===== src/rtl/sm83_fetch_pkg.sv =====
// ---------------------------------------------------------------------------
// sm83_fetch_pkg
//   Shared types for the SM83 instruction fetch stage and the decoder that
//   consumes its bundles.
//   Contents:
//     data_t / instr_t / addr_t  byte, opcode and 16-bit address types
//     imm_len_t                  number of immediate bytes after an opcode
//     fetch_state_t              fetch FSM encoding (also exported for debug)
//     fetch_bundle_t             one complete instruction handed to decode
//     CB_PREFIX                  opcode byte that selects the CB table
//     imm_len()                  immediate length of a non-CB opcode
// ---------------------------------------------------------------------------
package sm83_fetch_pkg;

    typedef logic [7:0]  data_t;
    typedef logic [7:0]  instr_t;
    typedef logic [15:0] addr_t;
    typedef logic [1:0]  imm_len_t;

    localparam data_t CB_PREFIX = 8'hCB;

    typedef enum logic [2:0] {
        S_OP  = 3'd0,   // fetch opcode (or CB prefix)
        S_CB  = 3'd1,   // fetch opcode following the CB prefix
        S_LO  = 3'd2,   // fetch immediate low byte
        S_HI  = 3'd3,   // fetch immediate high byte
        S_OUT = 3'd4,   // present bundle to decode
        S_HLT = 3'd5    // halted, no fetches issued
    } fetch_state_t;

    typedef struct packed {
        instr_t      instr;
        logic        is_cb;
        logic [15:0] imm;
        addr_t       pc;
        addr_t       next_pc;
    } fetch_bundle_t;

    // Immediate length of an unprefixed opcode. CB-prefixed opcodes never
    // carry an immediate, so callers must not apply this to the CB table.
    // Illegal opcodes fall through to 0.
    function automatic imm_len_t imm_len(input data_t op);
        imm_len_t len;
        len = 2'd0;
        case (op)
            8'h01, 8'h11, 8'h21, 8'h31, 8'h08,
            8'hC2, 8'hC3, 8'hCA, 8'hD2, 8'hDA,
            8'hC4, 8'hCC, 8'hCD, 8'hD4, 8'hDC,
            8'hEA, 8'hFA:
                len = 2'd2;
            8'h10, 8'h18, 8'h20, 8'h28, 8'h30, 8'h38,
            8'hE0, 8'hF0, 8'hE8, 8'hF8:
                len = 2'd1;
            default: begin
                // xx110 in block 0 (LD r,d8) and block 3 (ALU A,d8)
                if ((op[2:0] == 3'b110) && ((op[7:6] == 2'b00) || (op[7:6] == 2'b11))) begin
                    len = 2'd1;
                end
            end
        endcase
        return len;
    endfunction

endpackage


===== src/rtl/sm83_fetch_if.sv =====
// ---------------------------------------------------------------------------
// sm83_fetch_if
//   Bus bundle between the fetch stage and its environment (byte memory,
//   decoder, execute control).
//   Signals:
//     mem_req/mem_addr/mem_ack/mem_rdata   byte read port
//     dec_valid/dec_ready/dec_*           instruction bundle to decode
//     redir_valid/redir_pc                 execute redirect
//     halt                                 stop fetching after next handoff
//   Modports:
//     master  fetch stage side
//     slave   memory / decoder / execute side
//
//   Handshakes:
//     memory  - mem_req is held with a stable mem_addr until a cycle with
//               mem_ack high; each such cycle transfers exactly one byte on
//               mem_rdata. mem_ack may be high in the first request cycle.
//               A redirect in the ack cycle discards that byte and the
//               request continues at the new address.
//     decode  - the bundle on dec_* is stable while dec_valid is high and
//               transfers on the clock edge where dec_valid && dec_ready.
//               A redirect in that cycle voids the transfer.
// ---------------------------------------------------------------------------
interface sm83_fetch_if;
    import sm83_fetch_pkg::*;

    logic        mem_req;
    addr_t       mem_addr;
    logic        mem_ack;
    data_t       mem_rdata;

    logic        dec_valid;
    logic        dec_ready;
    instr_t      dec_instr;
    logic        dec_is_cb;
    logic [15:0] dec_imm;
    addr_t       dec_pc;
    addr_t       dec_next_pc;

    logic        redir_valid;
    addr_t       redir_pc;
    logic        halt;

    modport master (
        output mem_req, mem_addr,
        input  mem_ack, mem_rdata,
        output dec_valid, dec_instr, dec_is_cb, dec_imm, dec_pc, dec_next_pc,
        input  dec_ready,
        input  redir_valid, redir_pc, halt
    );

    modport slave (
        input  mem_req, mem_addr,
        output mem_ack, mem_rdata,
        input  dec_valid, dec_instr, dec_is_cb, dec_imm, dec_pc, dec_next_pc,
        output dec_ready,
        output redir_valid, redir_pc, halt
    );

endinterface


===== src/rtl/sm83_fetch.sv =====
// ---------------------------------------------------------------------------
// sm83_fetch
//   SM83 instruction fetch stage. Walks PC over a byte-wide read port,
//   recognises the CB prefix, gathers 0/1/2 immediate bytes and presents one
//   complete instruction bundle to the decoder.
//   Parameters:
//     RESET_PC   PC loaded at reset (boot ROM entry)
//   Ports:
//     clk        system clock, rising edge
//     rst_n      asynchronous active-low reset
//     bus        sm83_fetch_if.master (memory, decode, redirect, halt)
//     dbg_state  current fetch FSM state
// ---------------------------------------------------------------------------
module sm83_fetch
    import sm83_fetch_pkg::*;
#(
    parameter addr_t RESET_PC = 16'h0000
) (
    input  logic          clk,
    input  logic          rst_n,
    sm83_fetch_if.master  bus,
    output fetch_state_t  dbg_state
);

    fetch_state_t  state_q,  state_d;
    addr_t         pc_q,     pc_d;
    imm_len_t      len_q,    len_d;
    fetch_bundle_t bundle_q, bundle_d;
    // Low during reset so that mem_req stays low until the first edge after
    // reset release, even though the FSM already sits in S_OP.
    logic          run_q,    run_d;

    logic          fetching;
    logic          ack;
    addr_t         pc_inc;

    // ---------------- state register ----------------
    always_ff @(posedge clk or negedge rst_n) begin
        if (!rst_n) begin
            state_q  <= S_OP;
            pc_q     <= RESET_PC;
            len_q    <= 2'd0;
            bundle_q <= '0;
            run_q    <= 1'b0;
        end else begin
            state_q  <= state_d;
            pc_q     <= pc_d;
            len_q    <= len_d;
            bundle_q <= bundle_d;
            run_q    <= run_d;
        end
    end

    // ---------------- next-state logic ----------------
    always_comb begin
        state_d  = state_q;
        pc_d     = pc_q;
        len_d    = len_q;
        bundle_d = bundle_q;
        run_d    = 1'b1;
        pc_inc   = pc_q + 16'd1;    // 16-bit wrap is intended
        // An ack only counts while a request is actually outstanding.
        ack      = bus.mem_ack && fetching;

        if (bus.redir_valid) begin
            // Redirect overrides everything: any ack or decode handshake in
            // this cycle is dropped and fetching restarts at the target.
            state_d        = S_OP;
            pc_d           = bus.redir_pc;
            bundle_d.imm   = '0;
            bundle_d.is_cb = 1'b0;
        end else begin
            case (state_q)
                S_OP: begin
                    if (ack) begin
                        pc_d           = pc_inc;
                        bundle_d.pc    = pc_q;
                        bundle_d.imm   = '0;
                        bundle_d.is_cb = 1'b0;
                        if (bus.mem_rdata == CB_PREFIX) begin
                            state_d = S_CB;
                        end else begin
                            bundle_d.instr = bus.mem_rdata;
                            len_d          = imm_len(bus.mem_rdata);
                            if (imm_len(bus.mem_rdata) == 2'd0) begin
                                state_d          = S_OUT;
                                bundle_d.next_pc = pc_inc;
                            end else begin
                                state_d = S_LO;
                            end
                        end
                    end
                end
                S_CB: begin
                    if (ack) begin
                        pc_d             = pc_inc;
                        bundle_d.instr   = bus.mem_rdata;
                        bundle_d.is_cb   = 1'b1;
                        bundle_d.next_pc = pc_inc;
                        state_d          = S_OUT;
                    end
                end
                S_LO: begin
                    if (ack) begin
                        pc_d              = pc_inc;
                        bundle_d.imm[7:0] = bus.mem_rdata;
                        if (len_q == 2'd2) begin
                            state_d = S_HI;
                        end else begin
                            state_d          = S_OUT;
                            bundle_d.next_pc = pc_inc;
                        end
                    end
                end
                S_HI: begin
                    if (ack) begin
                        pc_d               = pc_inc;
                        bundle_d.imm[15:8] = bus.mem_rdata;
                        bundle_d.next_pc   = pc_inc;
                        state_d            = S_OUT;
                    end
                end
                S_OUT: begin
                    if (bus.dec_ready) begin
                        state_d = bus.halt ? S_HLT : S_OP;
                    end
                end
                S_HLT: begin
                    if (!bus.halt) begin
                        state_d = S_OP;
                    end
                end
                default: begin
                    state_d = S_OP;
                end
            endcase
        end
    end

    // ---------------- output logic ----------------
    always_comb begin
        fetching        = run_q && ((state_q == S_OP) || (state_q == S_CB) ||
                                    (state_q == S_LO) || (state_q == S_HI));
        bus.mem_req     = fetching;
        bus.mem_addr    = pc_q;
        bus.dec_valid   = (state_q == S_OUT);
        bus.dec_instr   = bundle_q.instr;
        bus.dec_is_cb   = bundle_q.is_cb;
        bus.dec_imm     = bundle_q.imm;
        bus.dec_pc      = bundle_q.pc;
        bus.dec_next_pc = bundle_q.next_pc;
        dbg_state       = state_q;
    end

endmodule


===== src/flat_wrapper.sv =====
// flat-port wrapper written by rule: the top's interface ports become plain ports
module sm83_fetch_flat import sm83_fetch_pkg::*;
#(
    parameter addr_t RESET_PC = 16'h0000
)
  (clk, rst_n, dbg_state, bus_mem_req, bus_mem_addr, bus_mem_ack, bus_mem_rdata, bus_dec_valid, bus_dec_instr, bus_dec_is_cb, bus_dec_imm, bus_dec_pc, bus_dec_next_pc, bus_dec_ready, bus_redir_valid, bus_redir_pc, bus_halt);
  sm83_fetch_if bus_i ();
  input  logic clk;
  input  logic rst_n;
  output fetch_state_t dbg_state;
  output wire logic [$bits(bus_i.mem_req)-1:0] bus_mem_req;
  output wire logic [$bits(bus_i.mem_addr)-1:0] bus_mem_addr;
  input wire logic [$bits(bus_i.mem_ack)-1:0] bus_mem_ack;
  input wire logic [$bits(bus_i.mem_rdata)-1:0] bus_mem_rdata;
  output wire logic [$bits(bus_i.dec_valid)-1:0] bus_dec_valid;
  output wire logic [$bits(bus_i.dec_instr)-1:0] bus_dec_instr;
  output wire logic [$bits(bus_i.dec_is_cb)-1:0] bus_dec_is_cb;
  output wire logic [$bits(bus_i.dec_imm)-1:0] bus_dec_imm;
  output wire logic [$bits(bus_i.dec_pc)-1:0] bus_dec_pc;
  output wire logic [$bits(bus_i.dec_next_pc)-1:0] bus_dec_next_pc;
  input wire logic [$bits(bus_i.dec_ready)-1:0] bus_dec_ready;
  input wire logic [$bits(bus_i.redir_valid)-1:0] bus_redir_valid;
  input wire logic [$bits(bus_i.redir_pc)-1:0] bus_redir_pc;
  input wire logic [$bits(bus_i.halt)-1:0] bus_halt;
  assign bus_mem_req = bus_i.mem_req;
  assign bus_mem_addr = bus_i.mem_addr;
  assign bus_i.mem_ack = bus_mem_ack;
  assign bus_i.mem_rdata = bus_mem_rdata;
  assign bus_dec_valid = bus_i.dec_valid;
  assign bus_dec_instr = bus_i.dec_instr;
  assign bus_dec_is_cb = bus_i.dec_is_cb;
  assign bus_dec_imm = bus_i.dec_imm;
  assign bus_dec_pc = bus_i.dec_pc;
  assign bus_dec_next_pc = bus_i.dec_next_pc;
  assign bus_i.dec_ready = bus_dec_ready;
  assign bus_i.redir_valid = bus_redir_valid;
  assign bus_i.redir_pc = bus_redir_pc;
  assign bus_i.halt = bus_halt;
  sm83_fetch #(.RESET_PC(RESET_PC)) u_core (.clk(clk), .rst_n(rst_n), .bus(bus_i), .dbg_state(dbg_state));
endmodule

===== config.mk =====
export PLATFORM = asap7
export DESIGN_NAME = sm83_fetch_flat
export DESIGN_NICKNAME = d
export VERILOG_FILES = /design/src/rtl/sm83_fetch_pkg.sv /design/src/rtl/sm83_fetch_if.sv /design/src/rtl/sm83_fetch.sv /design/src/flat_wrapper.sv
export SDC_FILE = /design/constraint.sdc
export NUM_CORES = 1
export LEC_CHECK = 0
export ABC_AREA = 1
export ABC_CLOCK_PERIOD_IN_PS = 320
export BUFFER_PORTS_ARGS = -buffer_cell BUFx4_ASAP7_75t_R
export CAP_MARGIN = 20
export CORE_MARGIN = 2.5
export CORE_UTILIZATION = 45
export CORNER = TC
export CTS_BUF_LIST = BUFx8_ASAP7_75t_R
export DETAILED_ROUTE_END_ITERATION = 8
export GPL_ROUTABILITY_DRIVEN = 0
export HOLD_SLACK_MARGIN = 15.0
export PLACE_DENSITY = 0.71
export RECOVER_POWER = 50
export SLEW_MARGIN = 15
export SYNTH_ARGS = -nofsm -noshare
export SYNTH_HDL_FRONTEND = slang
export SYNTH_SLANG_ARGS = --single-unit

===== constraint.sdc =====
# times in ps, capacitances in fF
create_clock -name clk -period 320 [get_ports clk]
set_clock_uncertainty 5 [all_clocks]
set_input_delay 16 -clock clk [delete_from_list [all_inputs] [get_ports clk]]
set_output_delay 16 -clock clk [all_outputs]
set_load 2 [all_outputs]

=== Word-level counts from Yosys, hierarchy flattened ===
Index checks and enable logic that the tools add are counted.

* Input bits: 30
* Output and inout port bits: 78
* Register bits: 79
* Logic and storage cells: 126

* Eq/ne operators: 50
* Muxes and demuxes: 33
* Add/subtract/negate cells: 1
* Reduce and logical (&&, ||, !) cells: 30
* Bitwise gates (word level): 2

{| class="wikitable"
|+ Operators with widths
! kind !! number
|-
| == test 8 bit, second input constant || 17
|-
| 2-to-1 mux 16 bit || 7
|-
| 2-to-1 mux 57 bit || 1
|-
| == test 8 x 6 -> 1 bit, second input constant || 6
|-
| case mux 16 bit (3 select lines) || 1
|-
| case mux 8 bit (2 select lines) || 2
|-
| 2-to-1 mux 3 bit || 10
|-
| == test 8 x 5 -> 1 bit, second input constant || 3
|-
| case mux 9 bit (2 select lines) || 1
|-
| 2-to-1 mux 17 bit || 1
|-
| OR reduction 17 bit || 1
|-
| adder 16 x 1 -> 16 bit, second input constant || 1
|-
| 2-to-1 mux 8 bit || 2
|-
| case mux 3 bit (5 select lines) || 1
|-
| inequality test 3 x 2 -> 1 bit, second input constant || 4
|-
| AND reduction 3 bit || 4
|-
| nonzero test 3 bit || 4
|-
| inequality test 2 x 1 -> 1 bit, second input constant || 5
|-
| AND reduction 5 bit || 2
|-
| OR reduction 10 bit || 1
|-
| == test 3 bit, second input constant || 3
|-
| 2-to-1 mux 9 bit || 1
|-
| == test 8 x 1 -> 1 bit, second input constant || 1
|-
| == test 8 x 4 -> 1 bit, second input constant || 1
|-
| other kinds (20) || 36
|}

=== Longest topological paths before layout ===
Gate-level depths: netlist of the first run.

* Word-level depth: 15
* Depth in mapped cells: 12
* Gate-level depth less buffers: 11

=== Least setup slack after synthesis of the first run ===
No wires, ideal clock.

* Path kind: register to register
* From: reg u_core.state_q[2] (netlist: u_core.dbg_state[2])
* To: reg u_core.bundle_q, in the netlist u_core.bus.dec_next_pc[3]
* Path buffers: 1
* Clock period less this slack: 324.8 ps
* Arrival: 299.5 ps
* Data required time: 294.7 ps
* Setup time: 20.3 ps
* Stages on the path, launching flop included: 10
* Slack: -4.8 ps
* Cells stage by stage: DFFASRHQNx1 > INVx6 > NOR2x2 > AND3x4 > INVx4 > OR3x2 > AOI21x1 > BUFx12f > NAND2x2 > NAND2x2

* Longest elaborated chain between the ends: 8
* Elaborated cells between the ends (all ways): 19
* Those cells by class: eq/ne (9); mux (1); reduce/logical (9)

{| class="wikitable"
|+ RTL lines
! what !! RTL line !! RTL
|-
| start: declaration || sm83_fetch.sv:25 || <nowiki>fetch_state_t state_q, state_d;</nowiki>
|-
| start signal: assignment || sm83_fetch.sv:46 || <nowiki>state_q <= state_d;</nowiki>
|-
| == test 3 x 1 -> 1 bit / logical NOT 3 bit (equally long branches) || sm83_fetch.sv:142 || <nowiki>fetching = run_q && ((state_q == S_OP) || (state_q == S_CB) ||</nowiki>
|-
| logical OR 1 bit (2 in a row) || sm83_fetch.sv:142 ||
|-
| logical OR 1 bit (*) || sm83_fetch.sv:143 || <nowiki>(state_q == S_LO) || (state_q == S_HI));</nowiki>
|-
| logical AND 1 bit (*) || sm83_fetch.sv:142 ||
|-
| net bus_mem_req || flat_wrapper.sv:11 || <nowiki>output wire logic [$bits(bus_i.mem_req)-1:0] bus_mem_req;</nowiki>
|-
| logical AND 1 bit (*) || sm83_fetch.sv:63 || <nowiki>ack = bus.mem_ack && fetching;</nowiki>
|-
| inequality test 2 x 1 -> 1 bit (no source line) || n/a ||
|-
| AND reduction 8 bit (no source line) (*) || n/a ||
|-
| end signal: assignment || sm83_fetch.sv:49 || <nowiki>bundle_q <= bundle_d;</nowiki>
|-
| end: declaration || sm83_fetch.sv:28 || <nowiki>fetch_bundle_t bundle_q, bundle_d;</nowiki>
|}

The timed path passes the listed nets; every way through them passes the cells marked *.
A chain may end at the register's enable or synchronous reset.

=== Worst setup path in the final report of the first run ===
* From: reg u_core.state_q[2] (netlist: u_core.dbg_state[2])
* To: reg u_core.bundle_q, in the netlist u_core.bus.dec_imm[4]

* Longest elaborated chain between the ends: 8
* Elaborated cells between the ends (all ways): 15
* Those cells by class: eq/ne (5); mux (2); reduce/logical (8)

{| class="wikitable"
|+ RTL lines
! what !! RTL line
|-
| == test 3 x 1 -> 1 bit / logical NOT 3 bit (equally long branches) || sm83_fetch.sv:142, sm83_fetch.sv:73
|-
| logical OR 1 bit (2 in a row) || sm83_fetch.sv:142
|-
| logical OR 1 bit || sm83_fetch.sv:143
|-
| logical AND 1 bit || sm83_fetch.sv:142
|-
| logical AND 1 bit || sm83_fetch.sv:63
|-
| inequality test 3 x 2 -> 1 bit (no source line) || n/a
|-
| AND reduction 3 bit (no source line) || n/a
|}

Several ways; a longest one is shown, not always the timed one.

==> results.md, run 1 <==
* Number of buffers added on ports at 107
* Most used flip-flop cell after synthesis: DFFASRHQNx1
* Unique cell type count in the Yosys netlist at 33
* Mean post-synth cell area at 0.137 um2
* Slew Viols, Final at 0
* Initial core utilization at 0.463
* Top cells by area, synth: DFFASRHQNx1 45%, NOR2x1 7.2%, AO21x1 6.9%, NAND2x2 6.3%, INVx1 6.2%
* Cells after synthesis at 488
* #FFs+latches synth at 79
* Dpl hpwl at 1270 um
* CP endpoint kind: flip-flop
* Relative slew margins at 0.0694
* Setup CP Type: reg -> reg
* Clock sink count at 79
* Total iterations of the first detailed-routing run at 4
* Largest area contributor in the netlist: DFFASRHQNx1
* Synth top cells by count: 95 x INVx1, 79 x DFFASRHQNx1, 55 x NOR2x1
* Worst Path Arrival at 339 ps
* CTS buffer count at 9
* CTS tree: built
* Vias in the first global route at 4780
* Power density cells at 12900 nW/um2
* # fillers at 753
* Pin count of the biggest net entering global routing at 66
* Async set or reset register ratio after synthesis at 1.00
* Core area at 144 um2
* Fin crit share at 0.963
* CTS clock-pin slew for the worst setup and hold paths at 15 ps
* DRT iter0 DRCs at 126
* Grt ovf at 0
* Clock latency on the worst-skew pair at 54 ps
* Startpoint class of the critical path: flip-flop
* Post-route ant nets at 0
* Multi-input gate area at 30.6 um2
* Min Tclk post-route at 308 ps
* Die Area at 295 um2
* Post-synth top area share at 0.448
* Nets@finish at 759
* Worst IR Drop VDD at 3.41 mV
* Netlist Area Pre-Place at 66.8 um2
* Max-cap viol count at 0
* Via density at 6.18
* First-pass GRT wire length at 2530 um
* Slew @ Worst Pin at 298 ps
* I/O Pins at 108
* Clock tree buffer depth at 2
* Final wirelength at 1630 um
* Register area at 29.9 um2
* Fin util at 0.618
* Critical Path Fanout Max at 8
* Global-route usage over all layers at 0.0662
* Worst EP required at 351 ps
* Die height at 17.2 um
* Diode count at 0
* DR WL/cell at 1.98 um
* # setup viols final at 0
* Outcome: finished clean
* Count leader, synth: INVx1
* CTS H-Tree Depth at 3
* HP Class: in -> reg
* Leakage at 68.5 nW
* DRC errors left at 0
* Placed cell count at 763
* Ys Warns at 1
* F_max at 3240 MHz
* DR vias at 5079
* Share of cells above drive strength 1 at 0.349
* Die width at 17.2 um
* RSZ-0062 raised after global routing: false
* Seq/Total Area, Yosys at 0.448
* Area growth syn-to-layout at 33.5%
* Clock root cell: BUFx8
* Row count at 44
* Post-Layout Cell Count at 822
* Count of final hold-check violations at 0
cells in the final DEF, fill, tap and decap left out:
| cell | n |
|---|---|
| DFFASRHQNx1 | 79 |
| OA21x2 | 3 |
| AND3x4 | 1 |
| NOR3x1 | 2 |
| AO221x1 | 7 |
| NAND3x1 | 6 |
| OR3x2 | 1 |
| AOI22x1 | 4 |
| AO22x1 | 7 |
| AND4x1 | 4 |
| NOR2x2 | 1 |
| BUFx3 | 21 |
| BUFx8 | 10 |
| AOI221x1 | 1 |
| AO21x1 | 53 |
| NOR2x1 | 55 |
| TIEHIx1 | 80 |
| XOR2x2 | 12 |
| AOI21x1 | 4 |
| INVx4 | 1 |
| OR4x1 | 1 |
| INVx2 | 8 |
| BUFx4 | 106 |
| INVx5 | 1 |
| NAND2x1 | 30 |
| AO32x1 | 1 |
| BUFx6f | 4 |
| INVx1 | 98 |
| BUFx2 | 35 |
| OR3x1 | 1 |
| AND3x1 | 26 |
| INVx6 | 1 |
| NAND2x2 | 29 |
| AND2x2 | 22 |
| AOI211x1 | 1 |
| OAI21x1 | 18 |
kinds of logic after synthesis:
group	count (synthesis)	share of synthesized area
buffers and inverters	118	0.0929
other	1	0.000654
AND/OR/NAND/NOR	179	0.272
XOR/XNOR	12	0.0288
AO/OA/AOI/OAI	99	0.157
flip-flops	79	0.448
layout make-up:
class,count,share of cell area
well taps,88,0.0287
inverters,103,0.0528
tie cells,80,0.0392
repair buffers,166,0.177
clock buffers,10,0.0196
clock inverters,6,0.00392
multi-input cells,290,0.343
flip-flops and latches,79,0.336
registers in the layout (all words and copies together) (netlist names):
| register | count |
|---|---|
| u_core.dbg_state | 3 |
| u_core.len_q | 2 |
| u_core.bus.mem_addr | 16 |
| u_core.bus.dec_imm | 16 |
| u_core.bus.dec_next_pc | 16 |
| u_core.bus.dec_pc | 16 |
| u_core.bus.dec_is_cb | 1 |
| u_core.bus.dec_instr | 8 |
| u_core.run_q | 1 |
critical path: stages (launching register included):
cell and delay, ps:
DFFASRHQNx1 79, BUFx3 31, AND3x1 37, NOR2x1 23, AO21x1 32, INVx1 31
AND3x1 33, AO21x1 17
report_power, final:
group	switching [mW]	internal, mW
registers	0.0502	0.343
logic	0.275	0.265
clock network	0.105	0.111
stage by stage:
step	power, mW	hold WS [ps]	setup TNS [ps]	instance area (um2)	worst slack [ps]
global route	1.20	18.9	0	89.3	1.69
floorplan	0.728	-10.2	-42.8	70.3	-4.83
CTS	1.16	16.0	0	88.4	0.0927
global placement	0.926	45.8	-6.41	83.8	-2.23
detailed placement	0.932	45.1	-37.7	83.8	-8.52
finish	1.15	18.6	0	89.3	11.7
final timing paths:
kind / start / to / slack, ps / depth (start not counted)
setup / recovery: u_core.dbg_state[2] / u_core.bus.dec_imm[4] / 12 / 7
hold / removal: bus_dec_ready / u_core.dbg_state[1] / 19 / 6
setup reg to reg: u_core.dbg_state[2] / u_core.bus.dec_imm[4] / 12 / 7
hold reg to reg: u_core.bus.dec_is_cb / u_core.bus.dec_is_cb / 64 / 2
max in group asynchronous: rst_n / u_core.bus.mem_addr[7] / 115 / 5
min in group asynchronous: rst_n / u_core.bus.dec_next_pc[8] / 67 / 4
layer usage:
layer	track usage	wire (um)	up-vias
M4	0.0358	204	63
M1	-	-	1926
M2	0.136	589	2759
M3	0.129	763	331
M7	0	0	-
M5	0.0224	68	0
M6	0	0	0
repair_timing:
item / 4_1_cts / 5_1_grt
hold endpoints to repair: 119 / 1
pin swaps: 0 / 5
setup buffers: 1 / 8
resized for setup: 0 / 3
setup endpoints to repair: 13 / 16
hold buffers: 33 / 1
(Power assumes the default switching activity.)
==> inputs of run 2 (changes only) <==
- ABC_AREA: 1 -> not set
- PLACE_DENSITY: 0.71 -> not set
- PLACE_DENSITY_LB_ADDON: not set -> 0.05
==> run 2 against run 1 <==
Compared with the run above: the flow now finishes with violations (negative setup slack); setup slack worse by 13 ps; clock-buffer cell count grew 1; sequential share of layout area is 1.4 points higher; maximum frequency decreased by 4.0%; synthesized area down 5.2%; die area down 3.7%; non-clock buffer count rose by 15; flip-flop and latch count unchanged; highest routed layer unchanged.
==> results.md, run 2 <==
* Outcome: finished with violations
* Violated checks: negative setup slack
* Unique cell type count in the Yosys netlist at 28 (-15%)
* Mean post-synth cell area at 0.136 um2 (-0.76%)
* Seq/Total Area, Yosys at 0.473 (+0.0247)
* Die height at 16.9 um (-1.9%)
* Worst IR Drop VDD at 4.39 mV (+28%)
* Clock latency on the worst-skew pair at 55 ps (about the same)
* Global-route usage over all layers at 0.0699 (+0.00374)
* Clock root cell: BUFx8
* Placed cell count at 729 (-4.5%)
* Top cells by area, synth: DFFASRHQNx1 47%, AO21x1 6.6%, INVx1 6.1%, AND3x1 4.6%, AOI21x1 4.1%
* Final wirelength at 1650 um (+1.4%)
* Setup CP Type: reg -> reg
* F_max at 3110 MHz (-4.0%)
* Post-synthesis xor/xnor area fraction at 0.0490 (+0.0202)
* # fillers at 784 (+4.1%)
* Nets@finish at 733 (-3.4%)
* M3 WL at 853 um (+12%)
* Post-Layout Cell Count at 793 (-3.5%)
* Simple-Gate Fraction of Synth Area at 0.182 (-0.0901)
* CTS tree: built
* DRT iter0 DRCs at 95 (-25%)
* Largest family of logic cells by synthesized area: compound AO/OA/AOI/OAI gates
* First-pass GRT wire length at 2530 um (about the same)
* Cells along the critical path: OR5x1 > OR4x1 > BUFx3 > OR4x1 > XNOR2x1 > AND3x1 > AOI21x1
* Slew Viols, Final at 0 (unchanged)
* DR vias at 5066 (-0.26%)
* Most used flip-flop cell after synthesis: DFFASRHQNx1
* Pre-CTS setup slack at -0.0623 ps (+8.45 ps)
* #FFs+latches synth at 79 (unchanged)
* Adder-cell share of the synthesized area at 0 (unchanged)
* RSZ-0062 raised after global routing: true
* Dpl hpwl at 1230 um (-2.8%)
* Synth top cells by count: 88 x INVx1, 79 x DFFASRHQNx1, 48 x AO21x1
* Delay-heaviest family, CP: simple AND/OR/NAND/NOR gates
* Worst R2R Path Depth at 7 (unchanged)
* Worst setup margin at -1.14 ps (-12.8 ps)
* Critical Path Fanout Max at 4 (-4)
* HP Class: in -> reg
* Ys Warns at 1 (unchanged)
* Slowest library cell on the worst path: DFFASRHQNx1
* Core area at 137 um2 (-4.9%)
* Complex-gate fraction of the synthesized area at 0.194 (+0.0370)
* Power density cells at 11500 nW/um2 (-11%)
* CP bufs+invs at 1 (-1)
* WHS Path Cells at 4 (-2)
* I/O Pins at 108 (unchanged)
* Row count at 43 (-2.3%)
* Count of final hold-check violations at 0 (unchanged)
* WP depth at 7 (unchanged)
* Via density at 6.39 (+3.4%)
* Relative slew margins at 0.110 (+0.0404)
* Die width at 16.9 um (-1.9%)
* # setup viols final at 2 (+2)
* DRC errors left at 0 (unchanged)
* Cells after synthesis at 466 (-4.5%)
* CTS clock-pin slew for the worst setup and hold paths at 17 ps (about the same)
* Vias in the first global route at 4786 (+0.13%)
* Async set or reset register ratio after synthesis at 1.00 (unchanged)
* Number of buffers added on ports at 107 (unchanged)
* Area growth syn-to-layout at 35.4%
* Count leader, synth: INVx1
* Initial core utilization at 0.461 (-0.00173)
* Cell mode on critical path: OR4x1
* Post-CTS sizing at 0 (unchanged)
* Min Tclk post-route at 321 ps (+12.8 ps)
* Total iterations of the first detailed-routing run at 4 (unchanged)
* Share of cells above drive strength 1 at 0.372 (+0.0232)
* DR WL/cell at 2.08 um (+5.1%)
* Netlist Area Pre-Place at 63.4 um2 (-5.2%)
* Worst Path Arrival at 351 ps (+12 ps)
* Worst EP required at 350 ps (about the same)
* Clock sink count at 79 (unchanged)
* Leakage at 65.3 nW (-4.6%)
* CTS buffer count at 9 (unchanged)
* Commonest non-fill, non-tap cell in the layout: BUFx4
* Post-route ant nets at 0 (unchanged)
* Startpoint class of the critical path: flip-flop
* M4 routed WL at 178 um (-13%)
* Critical Path Max Stage Delay at 62 ps (-17 ps)
* Slew @ Worst Pin at 285 ps (-12.9 ps)
* Clock tree buffer depth at 2 (unchanged)
* Die Area at 284 um2 (-3.7%)
* CP endpoint kind: flip-flop
* Largest area contributor in the netlist: DFFASRHQNx1
* Max-cap viol count at 0 (unchanged)
* Pin count of the biggest net entering global routing at 57 (-14%)
* Diode count at 0 (unchanged)
* CTS H-Tree Depth at 3 (unchanged)
* Commonest non-fill, non-tap cells in the layout: 106 x BUFx4, 87 x INVx1, 80 x TIEHIx1
* Post-synth top area share at 0.473 (+0.0247)
* Grt ovf at 0 (unchanged)
* Wl on M2 at 538 um (-8.7%)
* Fin crit share at 1.00 (+0.0401)
[run 2: cell count changes after synthesis, moves of 10 or more]
cell	delta
AOI21x1	+18
BUFx2	+18
NAND2x2	-29
NOR2x1	-49
OA21x2	+22
OR3x1	+13
XNOR2x2	+13
XOR2x2	-10
[run 2: logic make-up after synthesis]
group | after synthesis
xor gates and xnor gates | 19
and+or+nand+nor | 127
AOI/OAI and AO/OA | 118
other | 1
buffers and inverters | 122
DFF | 79
[run 2: final timing paths]
kind | start | to | slack (ps)
hold / removal | bus_redir_pc[9] | u_core.bus.mem_addr[9] | 17
hold reg to reg | u_core.bus.dec_instr[0] | u_core.bus.dec_instr[0] | 52
max in group asynchronous | rst_n | u_core.bus.dec_pc[0] | 134
setup reg to reg | u_core.bus.mem_addr[1] | u_core.bus.dec_next_pc[11] | -1
setup / recovery | u_core.bus.mem_addr[1] | u_core.bus.dec_next_pc[11] | -1
min in group asynchronous | rst_n | u_core.bus.dec_pc[4] | 47
[run 2: what timing repair did]
item,CTS,global route
pin swaps,2,3
endpoints found under the setup margin,1,4
setup buffers,2,0
hold buffers,46,1
hold endpoints to repair,120,5
gates cloned,0,0
[run 2: per-stage QoR]
step / utilization / hold slack, ps / setup TNS (ps) / power [mW] / instance area [um2]
global placement: 0.583 / 42.4 / 0 / 0.757 / 80.0
CTS: 0.624 / 15.7 / 0 / 0.992 / 85.7
finish: 0.625 / 17.1 / -1.59 / 0.983 / 85.8
floorplan: - / -10.2 / -126 / 0.596 / 66.9
global route: 0.625 / 15.3 / -16.2 / 1.02 / 85.8
detailed placement: 0.583 / 42.8 / -0.0623 / 0.759 / 80.0
[run 2: where the power goes]
| part | internal, mW | switching (mW) |
|---|---|---|
| clock | 0.120 | 0.104 |
| sequential | 0.333 | 0.0328 |
| combinational | 0.208 | 0.185 |
[run 2: tightest hold or removal path, delay by kind of cell]
| family | cells | cell delay [ps] |
|---|---|---|
| AO/OA/AOI/OAI | 1 | 17 |
| AND/OR/NAND/NOR | 1 | 19 |
| buffers and inverters | 2 | 38 |
[run 2: final cells by class]
type	instances	area, um2	area share
Sequential cell	79	29.9	0.349
Multi-Input combinational cell	264	27.0	0.314
Timing Repair Buffer	181	16.8	0.196
Inverter	88	3.88	0.0452
Tie cell	80	3.50	0.0408
Tap cell	86	2.51	0.0292
Clock buffer	11	1.92	0.0224
Clock inverter	4	0.262	0.00306
[run 2: per-layer routing]
layer  track usage  part of all wire
M3           0.151              0.52
M5          0.0244             0.048
M6               0                 0
M2           0.129              0.33
M4          0.0356              0.11
M7               0                 0
==> inputs of run 3 (changes only) <==
- BUFFER_PORTS_ARGS: -buffer_cell BUFx4_ASAP7_75t_R -> -buffer_cell BUFx2_ASAP7_75t_R
==> run 3 against run 2 <==
Compared with the run above: setup slack worse by 0.54 ps; the run still ends with negative setup slack unresolved; routed wire length is 1.4% higher; clock power is 7% lower; design area is 2.8% lower; combinational power is 10% lower; largest power group is now sequential cells; sequential power hardly changed; highest routed layer unchanged; total power is 5.8% lower; cell count is 1.5% higher.
==> results.md, run 3 (synthesized netlist as in run 2, its figures left out) <==
* Core area at 137 um2 (unchanged)
* Clock sink count at 79 (unchanged)
* Power density cells at 11100 nW/um2 (-3.1%)
* Number of buffers added on ports at 107 (unchanged)
* DR WL/cell at 2.08 um (-0.12%)
* CTS buffer count at 9 (unchanged)
* Worst EP required at 350 ps (about the same)
* Vias in the first global route at 4698 (-1.8%)
* Via density at 6.29 (-1.6%)
* M3 WL at 858 um (+0.59%)
* Area growth syn-to-layout at 31.6%
* Cells along the critical path: OR5x1 > OR4x1 > OR4x1 > OR3x1 > XNOR2x1 > AO21x1
* Post-route ant nets at 0 (unchanged)
* Initial core utilization at 0.461 (unchanged)
* Fin crit share at 1.01 (+0.00167)
* HP Class: in -> reg
* DRT iter0 DRCs at 119 (+25%)
* Post-route cell area at 83.4 um2 (-2.8%)
* Clock latency on the worst-skew pair at 54 ps (about the same)
* Commonest non-fill, non-tap cells in the layout: 166 x BUFx2, 90 x INVx1, 80 x TIEHIx1
* Die height at 16.9 um (unchanged)
* Slew @ Worst Pin at 213 ps (-72.0 ps)
* Share of cells above drive strength 1 at 0.378 (+0.00631)
* Wl on M2 at 574 um (+6.7%)
* Post-CTS setup buffers at 0 (-2)
* Nets@finish at 745 (+1.6%)
* DRC errors left at 0 (unchanged)
* Grt ovf at 0 (unchanged)
* Row count at 43 (unchanged)
* Post-CTS sizing at 0 (unchanged)
* Critical Path Fanout Max at 5 (+1)
* Worst Path Arrival at 352 ps (about the same)
* Clock tree buffer depth at 2 (unchanged)
* # setup viols final at 1 (-1)
* R2r startpoint: u_core.bus.mem_addr[4]
* Global-route usage over all layers at 0.0708 (+0.000848)
* DR vias at 5060 (-0.12%)
* Leakage at 59.3 nW (-9.2%)
* Relative slew margins at 0.335 (+0.225)
* Hold_ws at 18.0 ps (+0.839 ps)
* # fillers at 830 (+5.9%)
* Critical Path Max Stage Delay at 61 ps (about the same)
* Worst setup margin at -1.68 ps (-0.536 ps)
* F_max at 3110 MHz (-0.17%)
* Commonest non-fill, non-tap cell in the layout: BUFx2
* Dpl hpwl at 1260 um (+2.1%)
* I/O Pins at 108 (unchanged)
* Final wirelength at 1670 um (+1.4%)
* Multi-input gate area at 27.0 um2 (unchanged)
* Slowest library cell on the worst path: DFFASRHQNx1
* Startpoint class of the critical path: flip-flop
* RSZ-0062 raised after global routing: true
* Outcome: finished with violations
* Setup CP Type: reg -> reg
* Diode count at 0 (unchanged)
* CP startpoint: u_core.bus.mem_addr[4]
* Min-delay src: bus_mem_rdata[3]
* Count of final hold-check violations at 0 (unchanged)
* Slew Viols, Final at 0 (unchanged)
* Total iterations of the first detailed-routing run at 4 (unchanged)
* CTS H-Tree Depth at 3 (unchanged)
* Post-DP Area at 77.2 um2 (-3.5%)
* Violated checks: negative setup slack
* Die Area at 284 um2 (unchanged)
* Pre-CTS setup slack at -0.791 ps (-0.729 ps)
* Max-cap viol count at 0 (unchanged)
* R2r setup slk at -2 ps (about the same)
* Pin count of the biggest net entering global routing at 46 (-19%)
* M4 routed WL at 158 um (-11%)
* Min Tclk post-route at 322 ps (+0.536 ps)
* Cell mode on critical path: OR4x1
* CP endpoint kind: flip-flop
* CTS clock-pin slew for the worst setup and hold paths at 16 ps (about the same)
* Clock root cell: BUFx8
* CTS tree: built
* Power Total at 0.926 mW (-5.8%)
* First-pass GRT wire length at 2530 um (-0.12%)
* Die width at 16.9 um (unchanged)
* Worst IR Drop VDD at 4.69 mV (+7.0%)
* Register area at 29.9 um2 (unchanged)
run 3: layout make-up:
class / instances / area share
multi-input combinational: 264 / 0.323
clock inverter: 5 / 0.00280
timing repair buffer: 193 / 0.175
clock buffer: 10 / 0.0210
tie: 80 / 0.0420
inverter: 88 / 0.0465
sequential: 79 / 0.359
tap: 86 / 0.0301
run 3: path summary, 6_finish.rpt:
path	depth (start not counted)	endpoint
setup reg to reg	6	u_core.bus.mem_addr[15]
setup / recovery	6	u_core.bus.mem_addr[15]
max in group asynchronous	5	u_core.bus.dec_pc[2]
min in group asynchronous	5	u_core.bus.dec_pc[13]
hold / removal	4	u_core.bus.dec_imm[11]
hold reg to reg	1	u_core.bus.dec_next_pc[3]
run 3: power breakdown:
part | switching [mW] | internal, mW | leakage [nW]
clock | 0.0993 | 0.109 | 2.54
combinational | 0.185 | 0.166 | 43.3
sequential | 0.0328 | 0.333 | 13.4
run 3: repair_timing:
item,CTS,global route
setup endpoints to repair,1,3
endpoints found under the hold margin,75,9
hold buffers,57,1
run 3: routing by layer:
metal / share of wire / track usage
M2: 0.34 / 0.135
M3: 0.51 / 0.151
M4: 0.094 / 0.0303
M5: 0.048 / 0.0276
M6: 0 / 0
M7: 0 / 0
run 3: worst max-delay path: cells and delay by family (launching register included):
family,cells,cell delay (ps)
AO/OA/AOI/OAI,1,20
flip-flops,1,61
AND/OR/NAND/NOR,4,202
XOR/XNOR,1,14
run 3: through the flow:
stage	std cells	utilization	TNS, ps
floorplan	545	-	-126
global placement	732	0.562	0
detailed placement	732	0.562	-0.791
CTS	804	0.607	-0.466
global route	805	0.607	-21.6
finish	805	0.607	-1.68
